## src/rtl/video_mixer_if.sv

```systemverilog
// video_mixer_if: timing, layer dots, colour-write bus and pixel/sync outputs.
// master: timing source/controller side; slave: the mixer.
// Ports: HB/VB/HS_/VS_ timing, DOT layer dots, MODE/MASK requests,
//        WE/WADDR/WDATA colour writes, R/G/B pixel, HS_O_/VS_O_ syncs, FRAME.
interface video_mixer_if #(
    parameter int Layers = 2,
    parameter int W      = 4
);
    logic              HB;
    logic              VB;
    logic              HS_;
    logic              VS_;
    logic [Layers-1:0] DOT;
    logic [1:0]        MODE;
    logic [Layers-1:0] MASK;
    logic              WE;
    logic [3:0]        WADDR;
    logic [3*W-1:0]    WDATA;
    logic [W-1:0]      R;
    logic [W-1:0]      G;
    logic [W-1:0]      B;
    logic              HS_O_;
    logic              VS_O_;
    logic              FRAME;

    modport master (
        output HB, VB, HS_, VS_, DOT, MODE, MASK, WE, WADDR, WDATA,
        input  R, G, B, HS_O_, VS_O_, FRAME
    );

    modport slave (
        input  HB, VB, HS_, VS_, DOT, MODE, MASK, WE, WADDR, WDATA,
        output R, G, B, HS_O_, VS_O_, FRAME
    );
endinterface

```

## src/rtl/video_mixer.sv

```systemverilog
// video_mixer: layer compositor between VGA timing and DAC pins.
// Ports: CLK pixel clock, RST_ async active-low reset, vif (slave) carrying
//        timing in, layer dots, mode/mask requests, colour writes, RGB/syncs out.
module video_mixer #(
    parameter int Layers   = 2,
    parameter int W        = 4,
    parameter int SrcDelay = 2
) (
    input  logic         CLK,
    input  logic         RST_,
    video_mixer_if.slave vif
);
    localparam int CW = 3 * W;
    localparam int ND = SrcDelay + 2;
    localparam int SW = W + 4;

    typedef struct packed {
        logic hb;
        logic vb;
        logic hs_n;
        logic vs_n;
    } tim_t;

    localparam tim_t TIM_RST = 4'b1111;

    tim_t              tim_q [ND];
    tim_t              tim_d [ND];
    logic [CW-1:0]     col_q [Layers];
    logic [CW-1:0]     col_d [Layers];
    logic              vb_hist_q;
    logic              vb_hist_d;
    logic [1:0]        mode_q;
    logic [1:0]        mode_d;
    logic [Layers-1:0] mask_q;
    logic [Layers-1:0] mask_d;
    logic              frame_q;
    logic              frame_d;
    logic [Layers-1:0] eff_q;
    logic [Layers-1:0] eff_d;
    logic [1:0]        emode_q;
    logic [1:0]        emode_d;
    logic [CW-1:0]     rgb_q;
    logic [CW-1:0]     rgb_d;

    logic [1:0]        cur_mode;
    logic [Layers-1:0] cur_mask;
    logic              vb_rise;
    logic              blank;
    logic [SW-1:0]     sum_r;
    logic [SW-1:0]     sum_g;
    logic [SW-1:0]     sum_b;
    logic [CW-1:0]     pri_c;
    logic [CW-1:0]     or_c;
    logic [CW-1:0]     mix_c;

    function automatic logic [W-1:0] sat(input logic [SW-1:0] s);
        return (s > SW'({W{1'b1}})) ? {W{1'b1}} : s[W-1:0];
    endfunction

    assign vb_rise = vif.VB & ~vb_hist_q;

    // Frame latch, timing delay line and colour registers.
    always_comb begin
        vb_hist_d = vif.VB;
        mode_d    = mode_q;
        mask_d    = mask_q;
        frame_d   = vb_rise;
        if (vb_rise) begin
            mode_d = vif.MODE;
            mask_d = vif.MASK;
        end
        tim_d[0] = {vif.HB, vif.VB, vif.HS_, vif.VS_};
        for (int k = 1; k < ND; k++) begin
            tim_d[k] = tim_q[k-1];
        end
        for (int i = 0; i < Layers; i++) begin
            col_d[i] = col_q[i];
            if (vif.WE && (vif.WADDR == 4'(i))) begin
                col_d[i] = vif.WDATA;
            end
        end
    end

    // The active mode/mask travels with the timing so that a pixel is
    // mixed with the setting that was live when its timing entered.
    if (SrcDelay == 0) begin : g_nodly
        assign cur_mode = mode_q;
        assign cur_mask = mask_q;
    end else begin : g_dly
        logic [1:0]        md_q [SrcDelay];
        logic [1:0]        md_d [SrcDelay];
        logic [Layers-1:0] mk_q [SrcDelay];
        logic [Layers-1:0] mk_d [SrcDelay];

        always_comb begin
            md_d[0] = mode_q;
            mk_d[0] = mask_q;
            for (int k = 1; k < SrcDelay; k++) begin
                md_d[k] = md_q[k-1];
                mk_d[k] = mk_q[k-1];
            end
        end

        always_ff @(posedge CLK or negedge RST_) begin
            if (!RST_) begin
                for (int k = 0; k < SrcDelay; k++) begin
                    md_q[k] <= 2'd0;
                    mk_q[k] <= '1;
                end
            end else begin
                for (int k = 0; k < SrcDelay; k++) begin
                    md_q[k] <= md_d[k];
                    mk_q[k] <= mk_d[k];
                end
            end
        end

        assign cur_mode = md_q[SrcDelay-1];
        assign cur_mask = mk_q[SrcDelay-1];
    end

    // Stage 1: masked dots.
    always_comb begin
        eff_d   = vif.DOT & cur_mask;
        emode_d = cur_mode;
    end

    // Stage 2: combine layers. Walking from the top index down leaves the
    // lowest set layer in pri_c. Sum width W+4 cannot overflow for 16 layers.
    always_comb begin
        sum_r = '0;
        sum_g = '0;
        sum_b = '0;
        pri_c = '0;
        or_c  = '0;
        for (int i = Layers - 1; i >= 0; i--) begin
            if (eff_q[i]) begin
                pri_c = col_q[i];
                or_c  = or_c | col_q[i];
                sum_r = sum_r + SW'(col_q[i][CW-1 -: W]);
                sum_g = sum_g + SW'(col_q[i][2*W-1 -: W]);
                sum_b = sum_b + SW'(col_q[i][W-1:0]);
            end
        end
        case (emode_q)
            2'd1:    mix_c = {sat(sum_r), sat(sum_g), sat(sum_b)};
            2'd2:    mix_c = or_c;
            default: mix_c = pri_c;
        endcase
        blank = tim_q[SrcDelay].hb | tim_q[SrcDelay].vb;
        rgb_d = blank ? '0 : mix_c;
    end

    always_ff @(posedge CLK or negedge RST_) begin
        if (!RST_) begin
            for (int k = 0; k < ND; k++) begin
                tim_q[k] <= TIM_RST;
            end
            for (int i = 0; i < Layers; i++) begin
                col_q[i] <= '1;
            end
            vb_hist_q <= 1'b0;
            mode_q    <= 2'd0;
            mask_q    <= '1;
            frame_q   <= 1'b0;
            eff_q     <= '0;
            emode_q   <= 2'd0;
            rgb_q     <= '0;
        end else begin
            for (int k = 0; k < ND; k++) begin
                tim_q[k] <= tim_d[k];
            end
            for (int i = 0; i < Layers; i++) begin
                col_q[i] <= col_d[i];
            end
            vb_hist_q <= vb_hist_d;
            mode_q    <= mode_d;
            mask_q    <= mask_d;
            frame_q   <= frame_d;
            eff_q     <= eff_d;
            emode_q   <= emode_d;
            rgb_q     <= rgb_d;
        end
    end

    assign vif.R     = rgb_q[CW-1 -: W];
    assign vif.G     = rgb_q[2*W-1 -: W];
    assign vif.B     = rgb_q[W-1:0];
    assign vif.HS_O_ = tim_q[ND-1].hs_n;
    assign vif.VS_O_ = tim_q[ND-1].vs_n;
    assign vif.FRAME = frame_q;
endmodule

```

## src/flat_wrapper.sv

```systemverilog
// flat-port wrapper written by rule: the top's interface ports become plain ports
module video_mixer_flat 
#(
    parameter int Layers   = 2,
    parameter int W        = 4,
    parameter int SrcDelay = 2
)
  (CLK, RST_, vif_HB, vif_VB, vif_HS_, vif_VS_, vif_DOT, vif_MODE, vif_MASK, vif_WE, vif_WADDR, vif_WDATA, vif_R, vif_G, vif_B, vif_HS_O_, vif_VS_O_, vif_FRAME);
  video_mixer_if #(.Layers(Layers), .W(W)) vif_i ();
  input  logic CLK;
  input  logic RST_;
  input wire logic [$bits(vif_i.HB)-1:0] vif_HB;
  input wire logic [$bits(vif_i.VB)-1:0] vif_VB;
  input wire logic [$bits(vif_i.HS_)-1:0] vif_HS_;
  input wire logic [$bits(vif_i.VS_)-1:0] vif_VS_;
  input wire logic [$bits(vif_i.DOT)-1:0] vif_DOT;
  input wire logic [$bits(vif_i.MODE)-1:0] vif_MODE;
  input wire logic [$bits(vif_i.MASK)-1:0] vif_MASK;
  input wire logic [$bits(vif_i.WE)-1:0] vif_WE;
  input wire logic [$bits(vif_i.WADDR)-1:0] vif_WADDR;
  input wire logic [$bits(vif_i.WDATA)-1:0] vif_WDATA;
  output wire logic [$bits(vif_i.R)-1:0] vif_R;
  output wire logic [$bits(vif_i.G)-1:0] vif_G;
  output wire logic [$bits(vif_i.B)-1:0] vif_B;
  output wire logic [$bits(vif_i.HS_O_)-1:0] vif_HS_O_;
  output wire logic [$bits(vif_i.VS_O_)-1:0] vif_VS_O_;
  output wire logic [$bits(vif_i.FRAME)-1:0] vif_FRAME;
  assign vif_i.HB = vif_HB;
  assign vif_i.VB = vif_VB;
  assign vif_i.HS_ = vif_HS_;
  assign vif_i.VS_ = vif_VS_;
  assign vif_i.DOT = vif_DOT;
  assign vif_i.MODE = vif_MODE;
  assign vif_i.MASK = vif_MASK;
  assign vif_i.WE = vif_WE;
  assign vif_i.WADDR = vif_WADDR;
  assign vif_i.WDATA = vif_WDATA;
  assign vif_R = vif_i.R;
  assign vif_G = vif_i.G;
  assign vif_B = vif_i.B;
  assign vif_HS_O_ = vif_i.HS_O_;
  assign vif_VS_O_ = vif_i.VS_O_;
  assign vif_FRAME = vif_i.FRAME;
  video_mixer #(.Layers(Layers), .W(W), .SrcDelay(SrcDelay)) u_core (.CLK(CLK), .RST_(RST_), .vif(vif_i));
endmodule
```

## config.mk

```make
export PLATFORM = ihp-sg13g2
export DESIGN_NAME = video_mixer_flat
export DESIGN_NICKNAME = d
export VERILOG_FILES = /design/src/rtl/video_mixer_if.sv /design/src/rtl/video_mixer.sv /design/src/flat_wrapper.sv
export SDC_FILE = /design/constraint.sdc
export NUM_CORES = 1
export LEC_CHECK = 0
export BUFFER_PORTS_ARGS = -buffer_cell sg13g2_buf_2
export CORE_ASPECT_RATIO = 1.25
export CORE_MARGIN = 20
export CORE_UTILIZATION = 40
export CTS_CLUSTER_DIAMETER = 50
export DETAILED_ROUTE_END_ITERATION = 8
export GPL_ROUTABILITY_DRIVEN = 0
export PLACE_DENSITY = 0.64
export REMOVE_ABC_BUFFERS = 1
export SYNTH_ARGS = -nofsm -noshare
export SYNTH_HDL_FRONTEND = slang
export SYNTH_SLANG_ARGS = --single-unit
```

## constraint.sdc

```tcl
create_clock -name CLK -period 1.4 [get_ports CLK]
set_input_delay 0.07 -clock CLK [delete_from_list [all_inputs] [get_ports CLK]]
set_output_delay 0.07 -clock CLK [all_outputs]
set_load 0.05 [all_outputs]
```

; Yosys cells after proc, flatten, opt, wreduce, memory -nomap -nowiden
; Cells that the tools add are included.
[totals]
register_bits = 68
word_cells = 58
[op_classes]
add_sub_neg = 3
n_lt_le_gt_ge = 3
n_eq_ne = 3
n_mux = 14
bitwise_logic = 5
n_reduce_logical = 3
[op_table]
columns = cell, count
row1 = 12-bit two-way mux, 4
row2 = "8-bit by 4-bit > comparator with 1-bit output, second input constant", 3
row3 = 4-bit two-way mux, 6
row4 = 8-bit two-way mux, 3
row5 = 12-bit case mux with 2 select lines, 1
row6 = 4-bit by 4-bit adder with 5-bit output, 3
row7 = 12-bit OR, 1
row8 = "4-bit by 1-bit == test with 1-bit output, second input constant", 1
row9 = 4-bit zero test, 1
row10 = 2-bit AND, 1
row11 = "2-bit by 1-bit == test with 1-bit output, second input constant", 1
row12 = "2-bit == test, second input constant", 1
row13 = 1-bit logical AND, 2
row14 = 1-bit AND, 1
row15 = 1-bit NOT, 1
row16 = 1-bit OR, 1

; Depth between registers and ports, before layout
; Gate-level depths: netlist of the first run.
[depth]
ltp_word = 7
mapped_depth = 7
ltp_nobuf = 6

; Least setup slack after synthesis of the first run
; Ideal clock, no wire load.
[synth_path]
path_type = reg2reg
start = reg u_core.eff_q[1]
end = reg u_core.rgb_q[2]
setup_time_ps = 127
t_arrival_ps = 931
required_ps = 1273
slack_ps = 341
path_stages_with_launch = 8
n_path_buf = 1
path_cell_list = dfrbpq_1 > buf_8 > nand3b_1 > or4_1 > a22oi_1 > nand3b_1 > a21oi_1 > a21oi_1
[synth_via]
elab_chain_cells = 7
[synth_rtl]
columns = item, line
row1 = from (decl), video_mixer.sv:38  ; logic [Layers-1:0] eff_q;
row2 = from (signal assigned), video_mixer.sv:166  ; eff_q <= '0;
row3 = from (signal assigned), video_mixer.sv:180  ; eff_q <= eff_d;
row4 = 4-bit two-way mux, video_mixer.sv:137  ; if (eff_q[i]) begin
row5 = 4-bit by 4-bit adder with 5-bit output, video_mixer.sv:142  ; sum_b = sum_b + SW'(col_q[i][W-1:0]);
row6 = 8-bit two-way mux, video_mixer.sv:137
row7 = 8-bit by 4-bit > comparator with 1-bit output, video_mixer.sv:57  ; return (s > SW'({W{1'b1}})) ? {W{1'b1}} : s[W-1:0];
row8 = 4-bit two-way mux, video_mixer.sv:57
row9 = 12-bit case mux with 2 select lines (*), video_mixer.sv:145  ; case (emode_q)
row10 = 12-bit two-way mux (*), video_mixer.sv:151  ; rgb_d = blank ? '0 : mix_c;
row11 = named net u_core.rgb_d[2], video_mixer.sv:43  ; logic [CW-1:0] rgb_d;
row12 = to (signal assigned), video_mixer.sv:182  ; rgb_q <= rgb_d;
row13 = to (decl), video_mixer.sv:42  ; logic [CW-1:0] rgb_q;
; Mark *: on every way through the listed nets, which the timed path passes. The rest lies on a longest branch.
; A chain may end at the register's enable or synchronous reset.

; Worst setup path in the final report of the first run
[layout_path]
start = reg u_core.col_q[4] (netlist name)
end = reg u_core.rgb_q[4]
[layout_via]
elab_chain_cells = 7
[layout_rtl]
columns = item, line
row1 = from (decl), video_mixer.sv:28  ; logic [CW-1:0] col_q [Layers];
row2 = "from (signal, indexed assignment)", video_mixer.sv:174  ; col_q[i] <= col_d[i];
row3 = 4-bit two-way mux, video_mixer.sv:137
row4 = 4-bit by 4-bit adder with 5-bit output, video_mixer.sv:141  ; sum_g = sum_g + SW'(col_q[i][2*W-1 -: W]);
row5 = 8-bit two-way mux, video_mixer.sv:137
row6 = 8-bit by 4-bit > comparator with 1-bit output, video_mixer.sv:57
row7 = 4-bit two-way mux, video_mixer.sv:57
row8 = 12-bit case mux with 2 select lines (*), video_mixer.sv:145
row9 = 12-bit two-way mux (*), video_mixer.sv:151
row10 = named net u_core.rgb_d[4], video_mixer.sv:43
; Marks and branches as above.

==> flow_summary.toml, run 1 <==
[outcome]
status = "finished, violations left"
violations = "max-fanout violations"

[synth]
yosys.area.top_type = "dfrbpq_1"
synth.distinct_cells = 27
synth_common_cells = "dfrbpq_1 (68), nor2_1 (33), o21ai_1 (33), a21oi_1 (28), nand2_1 (24)"
synth_top_area_share_pct = 62.6
netlist_instances = 288
syn_area_per_cell_um2 = 18.5
netlist_top_cells_area = "dfrbpq_1 (63%), o21ai_1 (5.6%), a21oi_1 (4.8%)"
synth_seq_cells = 68
yosysMostFrequentCell = "dfrbpq_1"
ys_seq_area_share_pct = 62.6
synthesis.area_um2 = 5320
yosysWarningCount = 1
ys_dominant_reg_cell = "dfrbpq_1"

[floorplanning]
die-width_um = 143
io_pins = 44
taps = 0
num_rows = 33
fp.dieH_um = 169
die_area_um2 = 24200
core_area_um2 = 12800
initial_core_util_pct = 41.5

[global_route]
top_usage_layer = "Metal2"
global_route.usage.metal3_pct = 8.14
grt_pass1_wl_um = 14600
antenna_found_initial = 0
grtUsagemetal2_pct = 14.5
grt_remaining_overflow = 0
grt_usage_pct = 5.49
first_global_vias = 2369
grt_max_degree = 17
use_metal4_pct = 0

[power_and_ir_drop]
irDropWorstVdd_mv = 6.74
powerDensity_nw_per_um2 = 768
p_leak_uw = 0.426

[worst_hold_path]
worstHoldStart = "vif_WADDR[0]"
worst_hold_path_type = "in -> reg"

[timing]
maxSlewViolCount = 0
finalClockSkew_ns = 0.00327
fmax_mhz = 874
rsz0062_at_grt = "false"
drv_fanout = 1
tightest_slew_ns = 0.286
hold_viol_final = 0
period_minus_slack_ns = 1.14
slew_headroom_pct = 88.6
finalSetupViolCount = 0
final.setup.tns_ns = 0
period_share_pct = 81.7

[run]
maxCapViolCount = 0

[detailed_routing]
ant_nets = 0
route.detailed.drc = 0
first_pass_iters = 4
initialDrtViolationCount = 141
routed_via_density = 5.85
wirelength_um = 9020
wl_per_cell_um = 22.5
vias = 2340

[cts]
htreeDepth = 4
clock_latency_ns = 0.33
clock_sinks = 68
post-cts-setup-buffers = 0
cts_tree = "built"
clockBufferDepth = 2
cts-buffers-inserted = 17
cts-root-buf = "buf_4"
cts.clk_slew.worst_paths_ns = 0.03

[worst_setup_path]
r2r-start = "u_core.col_q[4]$_DFFE_PN1P_"
worstSetupStartpoint = "u_core.col_q[4]$_DFFE_PN1P_"
slowest_delay_ns = 0.21
worstSetupPathType = "reg -> reg"
cp.buffers_inverters = 0
cp.required_ns = 1.59
critPathLaunchType = "register"
cp_max_fo = 5
slowest_stage = "dfrbpq_1"
endpoint_kind = "register"
crit_chain = "nor2_1 -> a21oi_2 -> o21ai_1 -> nand2_1 -> a21o_1 -> a221oi_1"
critical_path.top_delay_family = "compound AO/OA/AOI/OAI gates"
critical_path_arrival_ns = 1.33

[finish]
drive_above_1_share_pct = 15.5
antenna-diode-count = 0
finish.utilization_pct = 51.9
nets = 419
syn_to_final_growth_pct = 25.1

[placed_design]
io_buffers = 43
hpwl_um = 6830
-- layout make-up --
| class | instances | area [um^2] |
|---|---|---|
| Clock buffer | 17 | 392 |
| Clock inverter | 12 | 65.3 |
| Fill cell | 724 | 6160 |
| Inverter | 19 | 103 |
| Multi-Input combinational cell | 191 | 1790 |
| Sequential cell | 68 | 3330 |
| Timing Repair Buffer | 93 | 969 |
-- per-stage QoR --
stage | hold WS [ns] | worst slack, ns | std cells | cell area, um^2 | total power [uW]
finish | 0.0157 | 0.256 | 400 | 6660 | 5110
global placement | 0.176 | 0.268 | 348 | 5820 | 3670
global route | 0.0427 | 0.137 | 400 | 6660 | 5330
floorplan | 0.102 | 0.248 | 278 | 5230 | 3460
CTS | 0.00603 | 0.244 | 400 | 6660 | 5160
detailed placement | 0.176 | 0.224 | 348 | 5820 | 3680
-- placed cells by master, fill, tap and decap left out --
master | netlist | layout
dfrbpq_1 | 68 | 68
a21oi_1 | 28 | 28
xor2_1 | 1 | 1
and3_1 | 1 | 1
buf_2 | 1 | 43
o21ai_1 | 33 | 33
inv_1 | 19 | 31
nor3_1 | 5 | 5
nand2_1 | 24 | 24
buf_1 | 8 | 26
a21o_1 | 5 | 5
nand3b_1 | 2 | 2
and2_1 | 3 | 3
nor4_1 | 3 | 3
or2_1 | 5 | 5
nor2b_1 | 6 | 6
buf_4 | 0 | 2
or4_1 | 2 | 2
nor2_1 | 33 | 33
a221oi_1 | 9 | 9
a22oi_1 | 3 | 3
nand3_1 | 6 | 6
nand4_1 | 1 | 1
mux2_1 | 4 | 4
a21oi_2 | 1 | 1
xnor2_1 | 3 | 3
nand2b_1 | 13 | 13
buf_8 | 1 | 16
dlygate4sd3_1 | 0 | 23
-- cell families (layout without fill, tap and decap cells) --
kind of cell           Yosys count  after routing  share of synthesized area [%]
buffers and inverters           29            141                           3.65
AND/OR/NAND/NOR                104            104                           16.3
XOR/XNOR                         4              4                           1.09
multiplexers                     4              4                           1.36
flip-flops                      68             68                           62.6
AO/OA/AOI/OAI                   79             79                           14.9
-- worst min-delay path, delay by kind of cell --
family	cells	cell delay, ns
and+or+nand+nor	1	0.10
AOI/OAI and AO/OA	1	0.07
buffers and inverters	1	0.06
-- path summary, 6_finish.rpt --
| path | to | slack, ns | depth (start not counted) |
|---|---|---|---|
| worst max register to register | u_core.rgb_q[4]$_DFF_PN0_ | 0.26 | 6 |
| min in group asynchronous | u_core.col_q[2]$_DFFE_PN1P_ | 0.35 | 2 |
| max in group asynchronous | u_core.rgb_q[7]$_DFF_PN0_ | 0.63 | 4 |
| worst max-delay path | u_core.rgb_q[4]$_DFF_PN0_ | 0.26 | 6 |
| worst min register to register | u_core.tim_d[2]$_DFF_PN1_ | 0.19 | 0 |
| worst min-delay path | u_core.col_q[8]$_DFFE_PN1P_ | 0.02 | 3 |
-- per-layer routing --
metal / share of wire, % / wire length [um] / up-vias
Metal1: - / - / 1266
Metal2: 56 / 5090 / 1032
Metal3: 40 / 3630 / 42
Metal4: 3.3 / 296 / 0
Metal5: 0 / 0 / -
-- timing repair --
item / in CTS / in global routing
hold endpoints to repair: 38 / 0
gates resized for setup: 0 / 0
hold buffers: 23 / 0
-- report_power, final --
group,switching (uW),internal [uW]
logic,357,281
clock network,533,885
registers,138,2920
-- registers in the layout, summed over array words and instances, names as in the netlist --
name               flops
u_core.mask_q          2
u_core.tim_d          12
u_core.rgb_q          12
u_core.vif.FRAME       1
u_core.cur_mask        2
u_core.g_dly.md_d      2
u_core.col_q          24
u_core.vif.VS_O_       1
u_core.vif.HS_O_       1
u_core.mode_q          2
u_core.emode_q         2
u_core.eff_q           2
u_core.g_dly.mk_d      2
u_core.vb_hist_q       1
u_core.cur_mode        2
No activity file was read; power rests on OpenSTA's default activity.
==> run 2, diff against run 1 <==
==> constraint.sdc (replaced) <==
create_clock -name CLK -period 1.2 [get_ports CLK]
set_input_delay 0.06 -clock CLK [delete_from_list [all_inputs] [get_ports CLK]]
set_output_delay 0.06 -clock CLK [all_outputs]
set_load 0.05 [all_outputs]
==> run 2 against run 1 <==
Net effect:
- the flow still finishes with violations (max-fanout violations)
- final area is 2.3% higher
- worst setup slack worse by 0.16 ns
- die area stayed put
- via count is 1.0% higher
- final cell count is 3.5% higher
- combinational power is 22% higher
- global-route usage is 0.21 points higher
- worst hold slack better by 0.033 ns
- clock skew is 0.0016 ns lower
- largest cell class unchanged
- largest power group unchanged
- highest routed layer unchanged
==> flow_summary.toml, run 2 (synthesis gave the netlist of run 1 again) <==
[outcome]
status = "finished, violations left"
violations = "max-fanout violations"

[power_and_ir_drop]
powerDensity_nw_per_um2 = 881
irDropWorstVdd_mv = 5.51
p_leak_uw = 0.422

[worst_setup_path]
r2r-end = "u_core.rgb_q[4]$_DFF_PN0_"
r2r-start = "u_core.col_q[4]$_DFFE_PN1P_"
rr_worst_depth = 6
cp_common_cell = "o21ai_1"
slowest_stage = "dfrbpq_1"
cp.required_ns = 1.39
critPathLaunchType = "register"
ff2ff_setup_slack_ns = 0.10
crit_chain = "nor2_2 -> a21oi_2 -> o21ai_1 -> o21ai_1 -> a21o_1 -> a221oi_1"
slowest_delay_ns = 0.22
critical_path_arrival_ns = 1.29
cp_max_fo = 5
endpoint_kind = "register"
worstSetupPathType = "reg -> reg"

[timing]
hold_ws_ns = 0.0487
finalSetupViolCount = 0
fmax_mhz = 910
rsz0062_at_grt = "false"
finalClockSkew_ns = 0.00162
drv_fanout = 1
tightest_slew_ns = 0.354
period_share_pct = 91.6
period_minus_slack_ns = 1.10
final.setup.tns_ns = 0
hold_viol_final = 0
slew_headroom_pct = 85.9
maxSlewViolCount = 0

[detailed_routing]
route.detailed.drc = 0
routed_via_density = 5.71
ant_nets = 0
wl_per_cell_um = 22.6
vias = 2364
wirelength_um = 9370
initialDrtViolationCount = 106
first_pass_iters = 4

[worst_hold_path]
worstHoldStart = "vif_WADDR[0]"
worst_hold_path_type = "in -> reg"
hold_depth = 3
holdPathEnd = "u_core.col_q[4]$_DFFE_PN1P_"

[finish]
antenna-diode-count = 0
syn_to_final_growth_pct = 28.0
fillCellCount = 706
nets = 433
largest_reg_flops = 24
final_cell_mix = "dfrbpq_1 (68), buf_2 (52), o21ai_1 (33)"
final_common_cell = "dfrbpq_1"
drive_above_1_share_pct = 18.1
multi_input_area_um2 = 1800
regMostFlops = "u_core.col_q"
regArea_um2 = 3330

[run]
maxCapViolCount = 0

[cts]
htreeDepth = 4
cts-root-buf = "buf_4"
cts_tree = "built"
clockBufferDepth = 2
clock_latency_ns = 0.33
cts-buffers-inserted = 17
clock_sinks = 68
cts.clk_slew.worst_paths_ns = 0.03

[global_route]
antenna_found_initial = 0
grt_pass1_wl_um = 15000
first_global_vias = 2466
grt_usage_pct = 5.69
grt_remaining_overflow = 0
grt_max_degree = 17

[floorplanning]
die_area_um2 = 24200
io_pins = 44
taps = 0
die-width_um = 143
initial_core_util_pct = 41.5
num_rows = 33
fp.dieH_um = 169
core_area_um2 = 12800

[placed_design]
hpwl_um = 7040
io_buffers = 43
==> run 2: cell count changes in the layout (fill, tap and decap cells not counted) <==
| cell | delta |
|---|---|
| buf_2 | +9 |
| buf_1 | +2 |
| buf_4 | +2 |
| buf_8 | +1 |
| nor2_1 | -1 |
| nor2_2 | +1 |
==> run 2: worst max-delay path by stage <==
| stage | from | end | slack (ns) |
|---|---|---|---|
| final | u_core.col_q[4]$_DFFE_PN1P_ | u_core.rgb_q[4]$_DFF_PN0_ | 0.10 |
| after global routing | u_core.col_q[8]$_DFFE_PN1P_ | u_core.rgb_q[10]$_DFF_PN0_ | 0.002 |
| after floorplan | vif_WADDR[2] | u_core.col_q[12]$_DFFE_PN1P_ | 0.06 |
| after detailed placement | u_core.col_q[4]$_DFFE_PN1P_ | u_core.rgb_q[4]$_DFF_PN0_ | 0.07 |
| after global placement | vif_WADDR[2] | u_core.col_q[16]$_DFFE_PN1P_ | 0.1 |
| after CTS | u_core.col_q[4]$_DFFE_PN1P_ | u_core.rgb_q[4]$_DFF_PN0_ | 0.06 |
==> run 2: through the flow <==
| step | cell area (um^2) | setup slack, ns | util, % | power, uW | std cells |
|---|---|---|---|---|---|
| 2_1_floorplan | 5230 | 0.0576 | - | 4030 | 278 |
| 3_3_place_gp | 5970 | 0.0978 | 46.6 | 4300 | 362 |
| 3_5_place_dp | 5970 | 0.0737 | 46.6 | 4320 | 362 |
| 4_1_cts | 6800 | 0.0632 | 53.1 | 6040 | 414 |
| 5_1_grt | 6810 | 0.00160 | 53.1 | 6260 | 414 |
| 6_report | 6810 | 0.101 | 53.1 | 6000 | 414 |
==> run 2: final cells by class <==
cell class                      instances  share of cell area, %
Sequential cell                        68                   48.9
Inverter                               19                   1.52
Timing Repair Buffer                  107                   16.4
Clock inverter                         12                  0.959
Clock buffer                           17                   5.76
Multi-Input combinational cell        191                   26.4
==> run 2: worst max-delay path, delay by kind of cell, from the launching register on <==
family | cells | cell delay, ns
flip-flops | 1 | 0.22
AO/OA/AOI/OAI | 5 | 0.65
AND/OR/NAND/NOR | 1 | 0.10
==> run 2: what timing repair did <==
action | 4_1_cts | 5_1_grt
setup buffers | 0 | 0
endpoints found under the hold margin | 40 | 0
hold buffers | 23 | 0
gates resized for setup | 0 | 1
setup endpoints to repair | 0 | 2
==> run 2: per-layer routing <==
layer   wire (um)  global-route usage, %  vias to the layer above
Metal5          0                      0                        -
Metal4        252                  0.417                        0
Metal3       3720                   8.21                       38
Metal2       5400                   14.9                     1038
Metal1          -                      -                     1288
==> run 2: report_power, final <==
| group | switching [uW] | total, uW | internal, uW |
|---|---|---|---|
| Sequential | 155 | 3560 | 3410 |
| Combinational | 429 | 780 | 351 |
| Clock | 622 | 1660 | 1030 |
| Total | 1210 | 6000 | 4790 |
==> run 3, diff against run 2 <==
--- a/config.mk
+++ b/config.mk
@@ -8,11 +8,11 @@
 export BUFFER_PORTS_ARGS = -buffer_cell sg13g2_buf_2
 export CORE_ASPECT_RATIO = 1.25
 export CORE_MARGIN = 20
-export CORE_UTILIZATION = 40
+export CORE_UTILIZATION = 56
 export CTS_CLUSTER_DIAMETER = 50
 export DETAILED_ROUTE_END_ITERATION = 8
 export GPL_ROUTABILITY_DRIVEN = 0
-export PLACE_DENSITY = 0.64
+export PLACE_DENSITY = 0.84
 export REMOVE_ABC_BUFFERS = 1
 export SYNTH_ARGS = -nofsm -noshare
 export SYNTH_HDL_FRONTEND = slang
==> run 3 against run 2 <==
Net effect:
- the flow still finishes with violations (max-fanout violations)
- power rose by 0.21%
- final cell count down 0.72%
- worst setup slack worse by 0.037 ns
- flip-flop and latch count is the same
- critical path depth stayed put
- count of clock-buffer cells in the layout unchanged
- largest cell class unchanged
- highest routed layer is now Metal5
==> flow_summary.toml, run 3 (synthesis gave the netlist of run 1 again) <==
[outcome]
status = "finished, violations left"
violations = "max-fanout violations"

[timing]
tightest_slew_ns = 0.392
drv_fanout = 1
finalSetupViolCount = 0
fmax_mhz = 880
finalClockSkew_ns = 0.00279
slew_headroom_pct = 84.4
maxSlewViolCount = 0
period_share_pct = 94.7
hold_viol_final = 0
period_minus_slack_ns = 1.14

[worst_setup_path]
critical_path.top_delay_family = "compound AO/OA/AOI/OAI gates"
cp_max_fo = 5
ff2ff_setup_slack_ns = 0.06
worstSetupPathType = "reg -> reg"
slowest_delay_ns = 0.22
rr_worst_depth = 6
slowest_stage = "dfrbpq_1"
critPathLaunchType = "register"
cp.required_ns = 1.39
crit_chain = "nor2_2 -> a21oi_2 -> o21ai_1 -> nand2_1 -> a21o_1 -> a221oi_1"
cp.buffers_inverters = 0
critical_path_arrival_ns = 1.32
endpoint = "u_core.rgb_q[4]$_DFF_PN0_"
r2r-end = "u_core.rgb_q[4]$_DFF_PN0_"
endpoint_kind = "register"
worstSetupStartpoint = "u_core.col_q[4]$_DFFE_PN1P_"
path_depth = 6
r2r-start = "u_core.col_q[4]$_DFFE_PN1P_"

[placed_design]
io_buffers = 43
hpwl_um = 6670
place_area_um2 = 5890
dp_cells = 357

[finish]
design_area_um2 = 6740
final_common_cell = "dfrbpq_1"
antenna-diode-count = 0
largest_reg_flops = 24
final_cell_mix = "dfrbpq_1 (68), buf_2 (47), buf_1 (34)"
drive_above_1_share_pct = 16.3
regMostFlops = "u_core.col_q"
nets = 430
instances_no_fill = 411
syn_to_final_growth_pct = 26.7

[floorplanning]
num_rows = 28
core_area_um2 = 9200
initial_core_util_pct = 57.9
fp.dieH_um = 149
die-width_um = 127
io_pins = 44
die_area_um2 = 18900
taps = 0

[run]
maxCapViolCount = 0

[cts]
clockBufferDepth = 2
cts.clk_slew.worst_paths_ns = 0.03
htreeDepth = 4
clock_latency_ns = 0.33
cts-buffers-inserted = 17
cts-root-buf = "buf_4"
cts_tree = "built"
clock_sinks = 68

[global_route]
grt_usage_pct = 7.07
grt_pass1_wl_um = 14600
grt_remaining_overflow = 0
first_global_vias = 2350
grt_max_degree = 17
antenna_found_initial = 0

[power_and_ir_drop]
irDropWorstVdd_mv = 10.4
powerDensity_nw_per_um2 = 891
p_leak_uw = 0.205

[worst_hold_path]
worstHoldStart = "vif_WADDR[0]"
worst_hold_path_type = "in -> reg"

[detailed_routing]
ant_nets = 0
routed_via_density = 6.09
vias = 2502
initialDrtViolationCount = 247
first_pass_iters = 4
route.detailed.drc = 0
wirelength_um = 9270
wl_per_cell_um = 22.6
## run 3: layer usage
metal,vias up,global-route usage [%],wire [um]
Metal3,94,9.02,3450
Metal2,1123,20.5,5320
Metal1,1281,-,-
Metal4,4,0.277,482
Metal5,-,0,12
## run 3: final cells by class
type	count	area, um^2
sequential	68	3330
fill	395	2450
multi-input combinational	191	1800
timing repair buffer	104	1050
clock buffer	17	392
inverter	19	103
clock inverter	12	65.3
## run 3: how the worst min path moves through the flow
| stage | to | depth (start not counted) |
|---|---|---|
| 4_1_cts | u_core.col_q[8]$_DFFE_PN1P_ | 3 |
| 3_5_place_dp | u_core.vb_hist_q$_DFF_PN0_ | 1 |
| 6_report | u_core.col_q[8]$_DFFE_PN1P_ | 3 |
| 2_1_floorplan | u_core.vb_hist_q$_DFF_PN0_ | 0 |
| 3_3_place_gp | u_core.vb_hist_q$_DFF_PN0_ | 1 |
| 5_1_grt | u_core.col_q[8]$_DFFE_PN1P_ | 3 |
## run 3: what timing repair did
action,CTS,global route
resized for setup,0,2
hold buffers,23,0
endpoints found under the hold margin,37,0
endpoints found under the setup margin,0,2
setup buffers,0,2
## run 3: report_power, final
group | switching (uW) | total (uW) | internal, uW
clock network | 621 | 1650 | 1030
logic | 437 | 781 | 344
registers | 168 | 3580 | 3410
total | 1230 | 6010 | 4780
## run 3: per-stage QoR
step	setup TNS, ns	worst slack, ns	utilization (%)	hold WS [ns]	total power, uW
floorplan	0	0.0576	-	0.0922	4030
global placement	0	0.0686	64.0	0.163	4250
detailed placement	0	0.0389	64.0	0.165	4290
CTS	0	0.0302	73.1	0.0283	6000
global route	-0.00408	-0.00408	73.3	0.0477	6210
finish	0	0.0640	73.3	0.0160	6010
## run 3: tightest hold or removal path, cell delays in order
cell     delay [ns]
buf_2          0.06
nand2_1        0.11
o21ai_1        0.08
